### src/rtl/conv1d_pkg.sv
// Shared constants and state encoding for the 3-tap 1D convolution frame sequencer.
package conv1d_pkg;

  localparam int unsigned SAMPLE_W     = 8;
  localparam int unsigned ACC_W        = 16;
  localparam int unsigned PRE_PAD      = 1;
  localparam int unsigned POST_PUSH    = 2;
  localparam int unsigned FILL_DISCARD = 3;

  typedef enum logic [2:0] {
    IDLE,
    HEAD,
    STREAM,
    TAIL,
    DRAIN,
    DONE
  } state_e;

endpackage

### src/rtl/conv1d_out_fifo.sv
// Small synchronous result FIFO with occupancy count.
// The head entry is read combinationally from storage.
module conv1d_out_fifo #(
  parameter int unsigned DEPTH = 2,
  parameter int unsigned W     = 16,
  localparam int unsigned PTR_W = (DEPTH > 1) ? $clog2(DEPTH) : 1,
  localparam int unsigned CNT_W = $clog2(DEPTH + 1)
) (
  input  logic             clk,
  input  logic             reset,
  input  logic             wr_en_i,
  input  logic [W-1:0]     wr_data_i,
  input  logic             rd_en_i,
  output logic [W-1:0]     rd_data_o,
  output logic             empty_o,
  output logic [CNT_W-1:0] count_o
);

  logic [W-1:0]     mem_q [DEPTH];
  logic [PTR_W-1:0] wr_ptr_q, rd_ptr_q;
  logic [CNT_W-1:0] count_q;
  logic             wr_ok, rd_ok;

  function automatic logic [PTR_W-1:0] ptr_inc(input logic [PTR_W-1:0] p);
    return (p == PTR_W'(DEPTH - 1)) ? '0 : p + PTR_W'(1);
  endfunction

  assign rd_ok     = rd_en_i && (count_q != '0);
  assign wr_ok     = wr_en_i && ((count_q != CNT_W'(DEPTH)) || rd_ok);
  assign rd_data_o = mem_q[rd_ptr_q];
  assign empty_o   = (count_q == '0);
  assign count_o   = count_q;

  always_ff @(posedge clk or posedge reset) begin
    if (reset) begin
      for (int i = 0; i < int'(DEPTH); i++) mem_q[i] <= '0;
      wr_ptr_q <= '0;
      rd_ptr_q <= '0;
      count_q  <= '0;
    end else begin
      if (wr_ok) begin
        mem_q[wr_ptr_q] <= wr_data_i;
        wr_ptr_q        <= ptr_inc(wr_ptr_q);
      end
      if (rd_ok) rd_ptr_q <= ptr_inc(rd_ptr_q);
      case ({wr_ok, rd_ok})
        2'b10:   count_q <= count_q + CNT_W'(1);
        2'b01:   count_q <= count_q - CNT_W'(1);
        default: count_q <= count_q;
      endcase
    end
  end

endmodule

### src/rtl/conv1d_seq_ctrl.sv
// Frame sequencer: pads a frame of N samples into the 3-tap engine (1 zero ahead, 2 behind),
// drops the pipeline-fill results and returns N results on a valid/ready stream.
module conv1d_seq_ctrl #(
  parameter int unsigned LEN_W     = 12,
  parameter int unsigned SAMPLE_W  = conv1d_pkg::SAMPLE_W,
  parameter int unsigned ACC_W     = conv1d_pkg::ACC_W,
  parameter int unsigned OUT_DEPTH = 2
) (
  input  logic                clk,
  input  logic                reset,
  input  logic                start,
  input  logic [LEN_W-1:0]    frame_len,
  output logic                busy,
  output logic                done,
  input  logic [SAMPLE_W-1:0] s_data,
  input  logic                s_valid,
  output logic                s_ready,
  output logic [SAMPLE_W-1:0] eng_data_in,
  output logic                eng_data_valid,
  input  logic [ACC_W-1:0]    eng_data_out,
  input  logic                eng_out_valid,
  output logic [ACC_W-1:0]    m_data,
  output logic                m_valid,
  input  logic                m_ready,
  output logic                m_last
);

  import conv1d_pkg::*;

  localparam int unsigned K_W   = LEN_W + 2;
  localparam int unsigned CNT_W = $clog2(OUT_DEPTH + 1);
  localparam int unsigned OCC_W = CNT_W + 2;

  state_e              state_q, state_d;
  logic [LEN_W-1:0]    n_q, n_d;
  logic [K_W-1:0]      k_q, k_d;
  logic [LEN_W-1:0]    r_q, r_d;
  logic                busy_q, busy_d;
  logic                done_q, done_d;
  logic                eng_valid_q;
  logic [SAMPLE_W-1:0] eng_data_q;
  logic                tag_q, pipe_q;

  logic                push;
  logic [SAMPLE_W-1:0] push_data;
  logic                keep_next, credit_ok, push_ok, pop;
  logic [OCC_W-1:0]    occ;

  logic                fifo_wr, fifo_empty;
  logic [CNT_W-1:0]    fifo_count;
  logic [ACC_W-1:0]    fifo_head;

  conv1d_out_fifo #(
    .DEPTH (OUT_DEPTH),
    .W     (ACC_W)
  ) u_fifo (
    .clk       (clk),
    .reset     (reset),
    .wr_en_i   (fifo_wr),
    .wr_data_i (eng_data_out),
    .rd_en_i   (pop),
    .rd_data_o (fifo_head),
    .empty_o   (fifo_empty),
    .count_o   (fifo_count)
  );

  // pipe_q tracks the keep tag one cycle behind the push, in step with eng_out_valid
  assign fifo_wr = eng_out_valid && pipe_q;
  assign m_valid = !fifo_empty;
  assign pop     = m_valid && m_ready;
  assign m_data  = m_valid ? fifo_head : '0;
  assign m_last  = m_valid && (r_q == n_q - LEN_W'(1));

  // Kept results not yet popped must fit the FIFO, counting one already leaving this cycle
  assign occ       = OCC_W'(fifo_count) + OCC_W'(tag_q) + OCC_W'(pipe_q);
  assign credit_ok = occ < (OCC_W'(OUT_DEPTH) + OCC_W'(pop));
  assign keep_next = k_q >= K_W'(FILL_DISCARD);
  assign push_ok   = !keep_next || credit_ok;

  assign busy           = busy_q;
  assign done           = done_q;
  assign eng_data_valid = eng_valid_q;
  assign eng_data_in    = eng_data_q;

  always_comb begin
    state_d   = state_q;
    n_d       = n_q;
    k_d       = k_q;
    r_d       = r_q;
    push      = 1'b0;
    push_data = '0;
    s_ready   = 1'b0;

    if (pop) r_d = r_q + LEN_W'(1);

    case (state_q)
      IDLE: begin
        if (start) begin
          if (frame_len != '0) begin
            n_d     = frame_len;
            k_d     = '0;
            r_d     = '0;
            state_d = HEAD;
          end else begin
            state_d = DONE;
          end
        end
      end
      HEAD: begin
        push    = 1'b1;
        k_d     = k_q + K_W'(1);
        state_d = STREAM;
      end
      STREAM: begin
        s_ready = push_ok;
        if (s_valid && push_ok) begin
          push      = 1'b1;
          push_data = s_data;
          k_d       = k_q + K_W'(1);
          if (k_q == K_W'(n_q) + K_W'(PRE_PAD) - K_W'(1)) state_d = TAIL;
        end
      end
      TAIL: begin
        if (push_ok) begin
          push = 1'b1;
          k_d  = k_q + K_W'(1);
          if (k_q == K_W'(n_q) + K_W'(POST_PUSH)) state_d = DRAIN;
        end
      end
      DRAIN: begin
        if (!eng_valid_q && !pipe_q && fifo_empty) state_d = DONE;
      end
      DONE: begin
        state_d = IDLE;
      end
      default: begin
        state_d = IDLE;
      end
    endcase

    busy_d = (state_d == HEAD) || (state_d == STREAM) || (state_d == TAIL) || (state_d == DRAIN);
    done_d = (state_d == DONE);
  end

  always_ff @(posedge clk or posedge reset) begin
    if (reset) begin
      state_q     <= IDLE;
      n_q         <= '0;
      k_q         <= '0;
      r_q         <= '0;
      busy_q      <= 1'b0;
      done_q      <= 1'b0;
      eng_valid_q <= 1'b0;
      eng_data_q  <= '0;
      tag_q       <= 1'b0;
      pipe_q      <= 1'b0;
    end else begin
      state_q     <= state_d;
      n_q         <= n_d;
      k_q         <= k_d;
      r_q         <= r_d;
      busy_q      <= busy_d;
      done_q      <= done_d;
      eng_valid_q <= push;
      eng_data_q  <= push_data;
      tag_q       <= push && keep_next;
      pipe_q      <= tag_q;
    end
  end

endmodule

### config.mk
export PLATFORM = ihp-sg13g2
export DESIGN_NAME = conv1d_seq_ctrl
export DESIGN_NICKNAME = d
export VERILOG_FILES = /design/src/rtl/conv1d_pkg.sv /design/src/rtl/conv1d_out_fifo.sv /design/src/rtl/conv1d_seq_ctrl.sv
export SDC_FILE = /design/constraint.sdc
export NUM_CORES = 1
export LEC_CHECK = 0
export BUFFER_PORTS_ARGS = -buffer_cell sg13g2_buf_2
export CAP_MARGIN = 20
export CORE_MARGIN = 20
export CORE_UTILIZATION = 60
export DETAILED_ROUTE_END_ITERATION = 8
export PLACE_DENSITY = 0.84
export SLEW_MARGIN = 40
export SYNTH_ARGS = -nofsm -noshare
export SYNTH_HDL_FRONTEND = slang
export SYNTH_HIERARCHICAL = 1
export SYNTH_SLANG_ARGS = --single-unit
### constraint.sdc
create_clock -name clk -period 2.52 [get_ports clk]
set_input_delay 0 -clock clk [delete_from_list [all_inputs] [get_ports clk]]
set_output_delay 0 -clock clk [all_outputs]
set_load 0.01 [all_outputs]
* After elaboration in Yosys (flattened, before gate mapping)
Cells that the tools add are included.
Operators by class: muxes and demuxes 33, reductions and logical operators 27, eq/ne operators 19, bitwise operators 2, magnitude comparators 5, add/subtract/negate cells 13
Operator list (number):
- 16-bit two-way mux | 5
- 14-bit two-way mux | 4
- 14-bit one-hot mux with 4 select lines | 1
- 12-bit two-way mux | 4
- 32-bit bitwise mux | 1
- 3-bit two-way mux | 7
- 16-bit demux with 1-bit select | 1
- 8-bit two-way mux | 2
- 3-bit one-hot mux with 5 select lines | 1
- 14-bit by 1-bit adder with 14-bit output, second input constant | 1
- 14-bit by 13-bit == test with 1-bit output | 1
- 14-bit == test | 1
- 14-bit by 2-bit >= comparator with 1-bit output, second input constant | 1
- 13-bit by 1-bit subtractor with 14-bit output, second input constant | 1
- 12-bit by 1-bit adder with 13-bit output, second input constant | 1
- 12-bit by 2-bit adder with 13-bit output, second input constant | 1
- 12-bit by 1-bit adder with 12-bit output, second input constant | 1
- 12-bit == test | 1
- 3-bit by 2-bit == test with 1-bit output, second input constant | 4
- 12-bit nonzero test | 1
- 12-bit by 1-bit subtractor with 12-bit output, second input constant | 1
- 1-bit logical AND | 10
- 2-bit != test, second input constant | 5
- 3-bit == test, second input constant | 3
- other kinds (24) | 40
Storage, ports and cells: register bits after elaboration 90, output and inout bits 30, input port bits 42

* Logic depth before layout (Yosys ltp)
Gate-level depths: netlist (run 1).
depth after elaboration 13, depth in mapped cells 9

* Cells and area by module
Netlist (run 1), hierarchy kept.
By module, submodules not included:
- conv1d_seq_ctrl | instances 1, area an instance 5987.4 um2, cells each 371, sequential area each 2645.4 um2
- conv1d_out_fifo | instances 1, area an instance 3231.4 um2, cells each 140, sequential area each 1763.6 um2

* Worst setup path before layout (run 1)
Ideal clock, no wire load.
path kind register -> register, start reg k_q[8], end reg state_q[0], period minus slack after synthesis 1.386 ns, slack 1.134 ns, buffers on the path 2, stages on the path, launching flop included 10, data arrival time 1.257 ns, cells stage by stage dfrbpq_1 buf_4 or4_1 nor4_2 a221oi_1 nor4_1 and2_1 buf_8 a22oi_1 o21ai_1
Between the ends: cells in the longest elaborated chain, start to end 6
Ends and longest elaborated chain:
- start, declared | RTL line conv1d_seq_ctrl.sv:36 | logic [K_W-1:0] k_q, k_d;
- start signal, assigned | RTL line conv1d_seq_ctrl.sv:160 | k_q <= k_d;
- 14-bit by 2-bit >= comparator with 1-bit output | RTL line conv1d_seq_ctrl.sv:77 | assign keep_next = k_q >= K_W'(FILL_DISCARD);
- 1-bit logical NOT | RTL line conv1d_seq_ctrl.sv:78 | assign push_ok = !keep_next || credit_ok;
- 1-bit logical OR | RTL line conv1d_seq_ctrl.sv:78
- 1-bit logical AND | RTL line conv1d_seq_ctrl.sv:116 | if (s_valid && push_ok) begin
- 3-bit two-way mux | RTL line conv1d_seq_ctrl.sv:116
- 3-bit one-hot mux with 5 select lines * | RTL line conv1d_seq_ctrl.sv:96 | case (state_q)
- named net state_d[0] | RTL line conv1d_seq_ctrl.sv:34 | state_e state_q, state_d;
- end signal, assigned | RTL line conv1d_seq_ctrl.sv:158 | state_q <= state_d;
- end, declared | RTL line conv1d_seq_ctrl.sv:34
The timed path passes the listed nets; every way through them passes the cells marked *. A chain may end at the register's enable or synchronous reset.

* Worst setup path after layout (run 1)
start reg n_q[2], end out m_last
Between the ends: cells in the longest elaborated chain, start to end 3
Ends and longest elaborated chain:
- start, declared | RTL line conv1d_seq_ctrl.sv:35 | logic [LEN_W-1:0] n_q, n_d;
- start signal, assigned | RTL line conv1d_seq_ctrl.sv:159 | n_q <= n_d;
- 12-bit by 1-bit subtractor with 12-bit output | RTL line conv1d_seq_ctrl.sv:72 | assign m_last = m_valid && (r_q == n_q - LEN_W'(1));
- 12-bit == test | RTL line conv1d_seq_ctrl.sv:72
- 1-bit logical AND | RTL line conv1d_seq_ctrl.sv:72
- end, declared | RTL line conv1d_seq_ctrl.sv:25 | output logic m_last
No other way between the ends.

==> results of run 1 <==
[through the flow]
stage	hold WS [ns]	instance area [µm²]	setup slack [ns]	power, µW	std cells
2_1_floorplan	0.0865	9220	1.13	3850	511
3_3_place_gp	0.150	9790	0.977	4160	598
3_5_place_dp	0.151	9790	0.884	4210	598
4_1_cts	0.0473	10900	0.672	5130	661
5_1_grt	0.0631	10900	0.502	5360	661
6_report	0.0696	10900	0.688	5130	661
[placed cells by master, fill, tap and decap left out, types with 23 or more instances in the layout]
| cell type | instances |
|---|---|
| dfrbpq_1 | 90 |
| buf_2 | 71 |
| mux2_1 | 45 |
| buf_1 | 44 |
| nor2_1 | 42 |
| dlygate4sd3_1 | 40 |
| xor2_1 | 30 |
| a21oi_1 | 26 |
| nand3_1 | 24 |
| o21ai_1 | 23 |
| nor2b_1 | 23 |
[cell families (layout without fill, tap and decap cells)]
kind of cell / Yosys count / count (layout) / synth area share
compound gates: 70 / 70 / 0.0769
flops: 90 / 90 / 0.478
buf+inv: 44 / 194 / 0.0518
simple gates: 205 / 205 / 0.211
mux: 51 / 51 / 0.102
xor+xnor: 51 / 51 / 0.0803
[flip-flops by register name (all words and copies together) (netlist names)]
| name | count |
|---|---|
| tag_q | 1 |
| eng_data_in | 8 |
| u_fifo/count_o | 2 |
| n_q | 12 |
| state_q | 3 |
| done | 1 |
| r_q | 12 |
| pipe_q | 1 |
| busy | 1 |
| u_fifo/wr_ptr_q | 1 |
| u_fifo/rd_ptr_q | 1 |
| u_fifo/mem_q | 32 |
| k_q | 14 |
| eng_data_valid | 1 |
[area by class of cell]
cell class              instances  area [µm²]  area share
clock buffers                  17         392      0.0361
clock inverters                 6        32.7     0.00300
inverters                      16        87.1     0.00801
multi-input cells             377        4330       0.399
flip-flops and latches         90        4410       0.406
repair buffers                155        1620       0.149
[layer usage]
| metal | up-vias | GRT usage | part of all wire |
|---|---|---|---|
| Metal2 | 2057 | 0.257 | 0.56 |
| Metal4 | 0 | 0.00377 | 0.046 |
| Metal3 | 146 | 0.124 | 0.40 |
| Metal1 | 2145 | - | - |
| Metal5 | - | 0 | 0 |
[worst max-delay path, cell delays in order (launching register included)]
cell	delay, ns
dfrbpq_1	0.18
buf_1	0.15
nor4_2	0.22
nand2_1	0.20
nor4_2	0.19
xor2_1	0.15
a21oi_1	0.07
o21ai_1	0.09
and4_1	0.16
buf_2	0.09
[power by group]
group | total [µW] | switching [µW] | internal [µW]
sequential | 2760 | 240 | 2520
combinational | 1510 | 689 | 822
clock | 852 | 366 | 486
total | 5130 | 1300 | 3830
[what timing repair did]
| action | 4_1_cts | 5_1_grt |
|---|---|---|
| setup endpoints to repair | 0 | 0 |
| setup buffers | 0 | 0 |
| endpoints found under the hold margin | 58 | 0 |
| hold buffers | 40 | 0 |
[worst paths after layout]
path | startpoint | slack, ns | end | depth (start not counted)
min reg2reg | tag_q | 0.22 | pipe_q | 0
max in group asynchronous | reset | 1.44 | eng_data_in[4] | 6
max reg2reg | n_q[1] | 0.80 | state_q[0] | 8
min | eng_out_valid | 0.07 | u_fifo/count_o[0] | 4
max | n_q[2] | 0.69 | m_last | 9
min in group asynchronous | reset | 0.31 | r_q[5] | 3
==> parameters.txt, run 1 <==
Parameter                              Value

Timing
  Slew at the pin closest to its max-slew limit    0.548 ns
  Final min period    1.83 ns
  Total negative setup slack    0 ns
  Number of hold violations in the final report    0
  Relative max-transition margin    0.781
  Max-fanout violation count    1
  Max Freq    0.546 GHz
  Portion of the clock cycle consumed by the worst path in the final layout    0.727
  Clock Skew    0.00860 ns
  RSZ-0062 raised after global routing    no
  Final number of max-transition violations    0
  Setup violations, final    0

Floorplan
  X dimension of the die    164 µm
  Initial standard-cell utilization of the core    0.618
  Die Outline Area    26900 µm²
  Number of top-level design ports    72
  TAP cells    0
  Die Ht    164 µm
  Number of rows created at floorplan    32
  Core box area    14900 µm²

CTS
  TritonCTS buffer count    17
  Number of H-tree levels    4
  Clock tree from TritonCTS    done
  Number of gates given a new drive strength after cts    0
  Root Driver    buf_4
  Number of buffers on the longest clock path    2
  Clock tree sinks    90
  Clock Pin Slew Worst Setup and Hold Paths    0.03 ns
  Worst skew pair latency    0.34 ns

Synth
  Top post-synthesis cells by count    90 x dfrbpq_1, 45 x mux2_1, 42 x nor2_1
  Syn_area_per_cell    18.0 µm²
  Synth Instances    511
  Register area share after synthesis    0.478
  Post-synthesis cell type with the largest combined area    dfrbpq_1
  Post-synth net total    553
  Area share of the largest cell type after synthesis    0.478
  Number of distinct library cells after synthesis    36
  Count leader, synth    dfrbpq_1
  Cells taking the most area after synthesis    dfrbpq_1 48%, mux2_1 8.9%, xor2_1 4.7%
  Combined area of all synthesized cells    9220 µm²
  Synth Register Bits    90
  Ys flop type    dfrbpq_1
  Synthesis Warnings    4

Route
  Remaining number of nets flagged by the antenna check after routing    0
  Metal3 wire len    7260 µm
  Starting DRC count in detailed routing    322
  Routed Metal2 length    10200 µm
  Sum of Metal4 wire segment lengths after detailed routing    837 µm
  Drt drc    0
  Drt wl/cell    27.7 µm
  Wire length after detailed routing    18300 µm
  Detailed-router iteration count before antenna repair    4
  Vias per Instance    6.58
  Via total after detailed routing    4348

Finish
  Number of nets in the layout    699
  Share of cells above drive strength 1    0.153
  Total of fill cells in the finished design    613
  Antenna diode count    0
  End-of-flow core utilization    0.728
  Area added between synthesis and finish    17.9%

Worst setup path
  Kind of capture point of the worst setup path    primary output
  Largest driver fanout on the critical path    8
  Worst Setup Path Type    reg2out
  Required time of the critical path    2.52 ns
  Critical path launch point type    flop
  Worst path arrival time    1.83 ns

GRT
  Global route overflow    0
  Number of global-route vias before repair    4164
  Pin count of the biggest net entering global routing    17
  Global-route wire length before repair    28200 µm
  Initial antenna violation count    0
  Total Routing Usage GR    0.0922

Power
  Pwr dens    472 nW/µm²
  Peak VDD IR    7.10 mV
  Pleak    0.339 µW

Placed design
  Final HPWL from detailed placement    12800 µm
  I/O Buffers    71
  Placer's final routability congestion estimate    0.512

Outcome
  Status    finished with violations
  Violations in the final reports    fanout limit

Job
  Max-cap violations    0

Hold path
  Hold WC Path Type    in2reg
No activity file was read; power rests on OpenSTA's default activity.
==> run 2, diff against run 1 <==
--- a/config.mk
+++ b/config.mk
@@ -5,12 +5,13 @@
 export SDC_FILE = /design/constraint.sdc
 export NUM_CORES = 1
 export LEC_CHECK = 0
+export ABC_AREA = 1
 export BUFFER_PORTS_ARGS = -buffer_cell sg13g2_buf_2
 export CAP_MARGIN = 20
 export CORE_MARGIN = 20
-export CORE_UTILIZATION = 60
+export CORE_UTILIZATION = 52
 export DETAILED_ROUTE_END_ITERATION = 8
-export PLACE_DENSITY = 0.84
+export PLACE_DENSITY = 0.78
 export SLEW_MARGIN = 40
 export SYNTH_ARGS = -nofsm -noshare
 export SYNTH_HDL_FRONTEND = slang
==> constraint.sdc (replaced) <==
create_clock -name clk -period 1.64 [get_ports clk]
set_input_delay 0 -clock clk [delete_from_list [all_inputs] [get_ports clk]]
set_output_delay 0 -clock clk [all_outputs]
set_load 0.01 [all_outputs]
==> run 2 against run 1 <==
Net effect: the flow finishes with violations (fanout limit, setup timing); utilization down 7.2 points; cell count up 15%; sequential power up 46%; global-route usage down 0.85 points; count of clock-buffer cells in the layout unchanged; die area up 9.3%; synthesized cell count up 14%; non-clock buffer count up 29; largest cell class unchanged.
==> parameters.txt, run 2 <==
Parameter                              Value

Power
  Portion of total power attributed to sequential cells    0.535
  Pwr dens    682 nW/µm²
  Total power of the final layout    7550 µW
  Sw Pwr    1960 µW
  Pleak    0.436 µW
  Logic pwr share    0.293
  Peak VDD IR    7.96 mV
  Fraction of power spent switching nets    0.260
  Clock network fraction of total power    0.172
  Internal Pwr Total    5590 µW

Timing
  Clock Skew    0.00532 ns
  Final worst hold slack    0.0179 ns
  Setup violations, final    1
  Number of hold violations in the final report    0
  RSZ-0062 raised after global routing    yes
  Slew at the pin closest to its max-slew limit    0.300 ns
  Max-fanout violation count    1
  Max Freq    0.601 GHz
  Final number of max-transition violations    0
  Portion of the clock cycle consumed by the worst path in the final layout    1.01
  Relative max-transition margin    0.880
  Worst-case setup margin in the final layout    -0.0242 ns
  Final min period    1.66 ns

Worst setup path
  Worst path arrival time    1.66 ns
  Critical R2R Capture    busy
  Worst Setup Path Type    reg2out
  Critical path launch point type    flop
  Kind of capture point of the worst setup path    primary output
  Depth of the most critical reg-to-reg path    15
  Flop-to-flop setup slack    0.02 ns
  Critical R2R Launch    n_q[1]
  Largest driver fanout on the critical path    2
  Required time of the critical path    1.64 ns

Floorplan
  Core box area    16800 µm²
  Number of top-level design ports    72
  X dimension of the die    171 µm
  Die Outline Area    29400 µm²
  Initial standard-cell utilization of the core    0.533
  TAP cells    0
  Die Ht    171 µm
  Number of rows created at floorplan    34

Synth
  Post-synthesis cell type with the largest combined area    dfrbpq_1
  Area fraction in compound gates after synthesis    0.0511
  Main combinational cell family by area after synthesis    simple AND/OR/NAND/NOR gates
  Post-synth net total    622
  Cells taking the most area after synthesis    dfrbpq_1 49%, nand2_1 8.3%, nand4_1 4.6%
  Count leader, synth    nand2_1
  Synth Register Bits    90
  Top post-synthesis cells by count    103 x nand2_1, 90 x dfrbpq_1, 47 x inv_1
  Synth Instances    580
  Number of distinct library cells after synthesis    29
  Syn_area_per_cell    15.5 µm²
  Register area share after synthesis    0.491
  Post-synthesis xor/xnor area fraction    0.0550
  Area share of the largest cell type after synthesis    0.491
  Portion of netlist area occupied by mux cells    0.0344
  Ys flop type    dfrbpq_1
  Basic-gate share of the synthesized area counting and, or, nand and nor cells    0.307
  Combined area of all synthesized cells    8980 µm²
  Synthesis Warnings    4

Finish
  Register with the most flip-flops    u_fifo/mem_q
  Area added between synthesis and finish    23.2%
  Total of fill cells in the finished design    821
  Most frequent cells in the layout    103 x nand2_1, 84 x dfrbpq_1, 78 x buf_2, 65 x buf_1, 52 x inv_1
  Top Registers    u_fifo/mem_q x32, k_q x14
  Share of cells above drive strength 1    0.185
  Number of nets in the layout    801
  Most frequent standard cell in the layout excluding fill and tap cells    nand2_1
  Final standard cell area without fillers    11100 µm²
  Largest register FFs    32
  Antenna diode count    0

GRT
  Global-route wire length before repair    28200 µm
  Pin count of the biggest net entering global routing    17
  Initial antenna violation count    0
  Global route overflow    0
  Number of global-route vias before repair    4552
  Total Routing Usage GR    0.0837

Route
  Vias per Instance    5.91
  Starting DRC count in detailed routing    223
  Detailed-router iteration count before antenna repair    4
  Wire length after detailed routing    17700 µm
  Drt drc    0
  Routed Metal2 length    9890 µm
  Sum of Metal4 wire segment lengths after detailed routing    615 µm
  Metal3 wire len    7240 µm
  Remaining number of nets flagged by the antenna check after routing    0
  Via total after detailed routing    4512
  Drt wl/cell    23.2 µm

CTS
  Clock tree from TritonCTS    done
  Worst skew pair latency    0.33 ns
  Clock Pin Slew Worst Setup and Hold Paths    0.04 ns
  Root Driver    buf_4
  Clock tree sinks    90
  TritonCTS buffer count    17
  Number of buffers on the longest clock path    2
  Number of H-tree levels    4

Placed design
  I/O Buffers    71
  Placer's final routability congestion estimate    0.509
  Final HPWL from detailed placement    13700 µm
  Total placed instance area    9830 µm²

Outcome
  Violations in the final reports    fanout limit, setup timing
  Status    finished with violations

Job
  Max-cap violations    0

Hold path
  Hold WC Path Type    in2async
run 2: cell count changes after synthesis, moves of 9 or more:
cell	previous run	this run
nor3_1	11	24
mux2_1	45	17
nand4_1	10	38
and2_1	19	6
nor2b_1	23	32
nand2_2	0	10
a21oi_1	26	17
xor2_1	30	6
and4_1	9	0
inv_1	16	47
nand2_1	20	103
a21o_1	14	3
run 2: final cells by class:
| class | instances | area (µm²) | area share |
|---|---|---|---|
| Clock buffer | 17 | 392 | 0.0354 |
| Clock inverter | 6 | 32.7 | 0.00295 |
| Inverter | 51 | 294 | 0.0266 |
| Multi-Input combinational cell | 415 | 4060 | 0.367 |
| Sequential cell | 90 | 4420 | 0.400 |
| Timing Repair Buffer | 184 | 1860 | 0.168 |
run 2: power groups by stage:
stage	clock network (µW)	registers [µW]	logic, µW
2_1_floorplan	0	3990	1520
6_report	1300	4040	2210
3_5_place_dp	0	4060	2130
5_1_grt	1400	4080	2440
3_3_place_gp	0	4030	2060
4_1_cts	1320	4020	2210
run 2: repair_timing:
action | CTS | global route
setup endpoints to repair | 1 | 9
resized for setup | 9 | 7
setup buffers | 8 | 8
pin swaps | 5 | 10
hold endpoints to repair | 55 | 0
hold buffers | 38 | 0
run 2: through the flow:
step                      setup TNS, ns   util  worst slack [ns]  std cells
after floorplan                       0      -             0.178        580
after global placement                0  0.584             0.117        686
after detailed placement              0  0.584            0.0386        686
after CTS                       -0.0244  0.652           -0.0244        755
after global routing             -0.381  0.657            -0.152        763
final                           -0.0242  0.657           -0.0242        763
run 2: cell families after synthesis:
kind of cell / after synthesis
AOI/OAI and AO/OA: 49
muxes: 17
and+or+nand+nor: 315
xor gates and xnor gates: 34
buffers and inverters: 75
DFF: 90
run 2: worst max path at each step:
stage / startpoint / end / cells past startpoint
floorplan: u_fifo/count_o[0] / r_q[11] / 17
finish: n_q[1] / m_last / 10
detailed placement: n_q[1] / busy / 13
CTS: n_q[0] / m_last / 10
global placement: n_q[1] / busy / 13
global route: n_q[1] / m_last / 10
run 2: worst max-delay path: stages, from the launching register on:
cell,delay (ns)
dfrbpq_2,0.19
nor2_2,0.06
buf_1,0.08
buf_1,0.09
xnor2_1,0.10
xnor2_1,0.10
nand4_1,0.15
nor4_2,0.16
nand3_1,0.12
nor4_2,0.16
buf_2,0.12
run 2: layer usage:
| metal | part of all wire | GRT usage | up-vias |
|---|---|---|---|
| Metal5 | 0 | 0 | - |
| Metal3 | 0.41 | 0.121 | 131 |
| Metal4 | 0.035 | 0.000315 | 0 |
| Metal2 | 0.56 | 0.225 | 2025 |
| Metal1 | - | - | 2356 |
==> run 3, diff against run 2 <==
--- a/config.mk
+++ b/config.mk
@@ -8,10 +8,12 @@
 export ABC_AREA = 1
 export BUFFER_PORTS_ARGS = -buffer_cell sg13g2_buf_2
 export CAP_MARGIN = 20
+export CELL_PAD_IN_SITES_DETAIL_PLACEMENT = 1
+export CELL_PAD_IN_SITES_GLOBAL_PLACEMENT = 1
 export CORE_MARGIN = 20
-export CORE_UTILIZATION = 52
+export CORE_UTILIZATION = 41
 export DETAILED_ROUTE_END_ITERATION = 8
-export PLACE_DENSITY = 0.78
+export PLACE_DENSITY = 0.77
 export SLEW_MARGIN = 40
 export SYNTH_ARGS = -nofsm -noshare
 export SYNTH_HDL_FRONTEND = slang
==> run 3 against run 2 <==
Net effect: the run ends with fanout limit unresolved; sequential share of layout area down 1.5 points; setup slack gained 0.037 ns; die area rose by 20%; sequential power is essentially flat; clock power is 66% higher; critical path depth is 3 higher; design area grew 3.9%; via count increased by 3.7%; flip-flop and latch count did not move; critical path type is now reg2reg; largest cell class unchanged.
==> parameters.txt, run 3 (synthesis results as in run 2) <==
Parameter                              Value

Outcome
  Status    finished with violations
  Violations in the final reports    fanout limit

Floorplan
  Number of rows created at floorplan    38
  Die Ht    188 µm
  X dimension of the die    188 µm
  Core box area    21200 µm²
  Die Outline Area    35300 µm²
  Initial standard-cell utilization of the core    0.424
  TAP cells    0
  Number of top-level design ports    72

Worst setup path
  Kind of capture point of the worst setup path    flop
  Cell with the biggest individual delay on the critical path    dfrbpq_2
  Worst path cell trace    nand2_2 -> nor3_2 -> nand3_1 -> buf_4 -> nor3_2 -> nand3_1 -> nand2_1 -> nand2_1 -> nor2_2 -> nand3_1 -> nand2_2 -> nand2_2 -> nor2b_1
  Required time of the critical path    1.82 ns
  Cell type group with the largest total delay on the critical path    simple AND/OR/NAND/NOR gates
  Worst path arrival time    1.81 ns
  Worst Setup Path Type    reg2reg
  Buffering stage count on the worst path with inverters included    1
  Critical path launch point type    flop
  Critical Path Max Stage Delay    0.21 ns
  Largest driver fanout on the critical path    4

Job
  Max-cap violations    0

Finish
  Most frequent standard cell in the layout excluding fill and tap cells    nand2_1
  Area added between synthesis and finish    28.0%
  Largest register FFs    32
  Number of nets in the layout    814
  Final standard cell area without fillers    11500 µm²
  Share of cells above drive strength 1    0.178
  Most frequent cells in the layout    103 x nand2_1, 86 x dfrbpq_1, 82 x buf_1, 76 x buf_2, 50 x inv_1
  Total of fill cells in the finished design    1437
  Register with the most flip-flops    u_fifo/mem_q
  Antenna diode count    0
  Top Registers    u_fifo/mem_q x32, k_q x14

Power
  Logic pwr share    0.265
  Portion of total power attributed to sequential cells    0.480
  Pleak    0.602 µW
  Fraction of power spent switching nets    0.256
  Clock network fraction of total power    0.255
  Pwr dens    736 nW/µm²
  Peak VDD IR    20.3 mV
  Internal Pwr Total    6280 µW
  Sw Pwr    2170 µW

Timing
  Slew at the pin closest to its max-slew limit    0.404 ns
  Final number of max-transition violations    0
  Relative max-transition margin    0.839
  Max Freq    0.614 GHz
  Number of hold violations in the final report    0
  Max-fanout violation count    1
  Final min period    1.63 ns
  Clock Skew    0.00352 ns
  Final worst hold slack    0.0525 ns
  Portion of the clock cycle consumed by the worst path in the final layout    0.992
  RSZ-0062 raised after global routing    yes
  Setup violations, final    0

Route
  Detailed-router iteration count before antenna repair    4
  Starting DRC count in detailed routing    266
  Remaining number of nets flagged by the antenna check after routing    0
  Wire length after detailed routing    20700 µm
  Vias per Instance    6.03
  Drt wl/cell    26.6 µm
  Via total after detailed routing    4677
  Drt drc    0

CTS
  Number of H-tree levels    4
  Clock Pin Slew Worst Setup and Hold Paths    0.03 ns
  Clock tree sinks    90
  TritonCTS buffer count    17
  Worst skew pair latency    0.30 ns
  Number of buffers on the longest clock path    2
  Clock tree from TritonCTS    done
  Root Driver    buf_8

GRT
  Initial antenna violation count    0
  Metal4 capacity usage during global routing    0
  Global-route wire length before repair    32000 µm
  Global route overflow    0
  GR Util Metal3    0.114
  Pin count of the biggest net entering global routing    17
  Metal2 track demand over resource    0.206
  Total Routing Usage GR    0.0773
  Number of global-route vias before repair    4835
  Layer with the highest usage    Metal2

Placed design
  Placer's final routability congestion estimate    0.539
  I/O Buffers    71
  Total placed instance area    9850 µm²
  Final HPWL from detailed placement    15300 µm

Hold path
  Hold WC Path Type    in2reg
==> run 3: changes by cell type in the layout (fill, tap and decap cells not counted), moves of 2 or more <==
cell and change:
buf_1 +17, buf_16 +16, buf_2 -2, buf_8 -16
dfrbpq_1 +2, dfrbpq_2 -2, inv_1 -2
==> run 3: final cells by class <==
| cell class | instances | area, µm² | area share |
|---|---|---|---|
| sequential | 90 | 4420 | 0.384 |
| clock inverter | 6 | 32.7 | 0.00284 |
| inverter | 51 | 301 | 0.0262 |
| timing repair buffer | 197 | 1930 | 0.168 |
| multi-input combinational | 415 | 4060 | 0.354 |
| clock buffer | 17 | 749 | 0.0652 |
==> run 3: metal layers <==
metal / routed length [µm] / up-vias
Metal4: 499 / 0
Metal3: 8480 / 90
Metal5: 0 / -
Metal2: 11700 / 2204
Metal1: - / 2383
==> run 3: worst register-to-register path: cells and delay by family (launching register included) <==
family	cells	stage delay (ns)
AND/OR/NAND/NOR	12	1.20
flip-flops	1	0.21
buffers and inverters	1	0.11
==> run 3: power groups by stage <==
stage,Clock (µW),Sequential [µW],Combinational (µW)
CTS,2190,4050,2220
floorplan,0,3990,1520
global route,2280,4100,2490
detailed placement,0,4070,2140
global placement,0,4050,2050
finish,2160,4050,2240
==> run 3: metrics by stage <==
| stage | worst slack, ns | power, µW | instances | util | setup TNS, ns |
|---|---|---|---|---|---|
| 3_5_place_dp | 0.00375 | 6210 | 692 | 0.466 | 0 |
| 3_3_place_gp | 0.124 | 6100 | 692 | 0.466 | 0 |
| 6_report | 0.0125 | 8450 | 776 | 0.543 | 0 |
| 2_1_floorplan | 0.178 | 5510 | 580 | - | 0 |
| 5_1_grt | -0.119 | 8870 | 776 | 0.543 | -0.401 |
| 4_1_cts | -0.00493 | 8450 | 756 | 0.534 | -0.00493 |
==> run 3: path summary, 6_finish.rpt <==
path                       startpoint          endpoint  slack, ns  cells after the start
max                            n_q[2]              busy       0.01                     13
min                           m_ready            r_q[0]       0.05                      4
max reg2reg                    n_q[2]              busy       0.01                     13
min reg2reg                     tag_q            pipe_q       0.22                      0
max in group asynchronous       reset   u_fifo/mem_q[7]       1.11                      4
min in group asynchronous       reset  u_fifo/mem_q[18]       0.06                      2
==> run 3: what timing repair did <==
item / in CTS / in global routing
hold buffers: 37 / 0
endpoints found under the setup margin: 2 / 12
hold endpoints to repair: 53 / 0
resized for setup: 3 / 15
gates cloned: 0 / 0
setup buffers: 4 / 20
pin swaps: 5 / 14
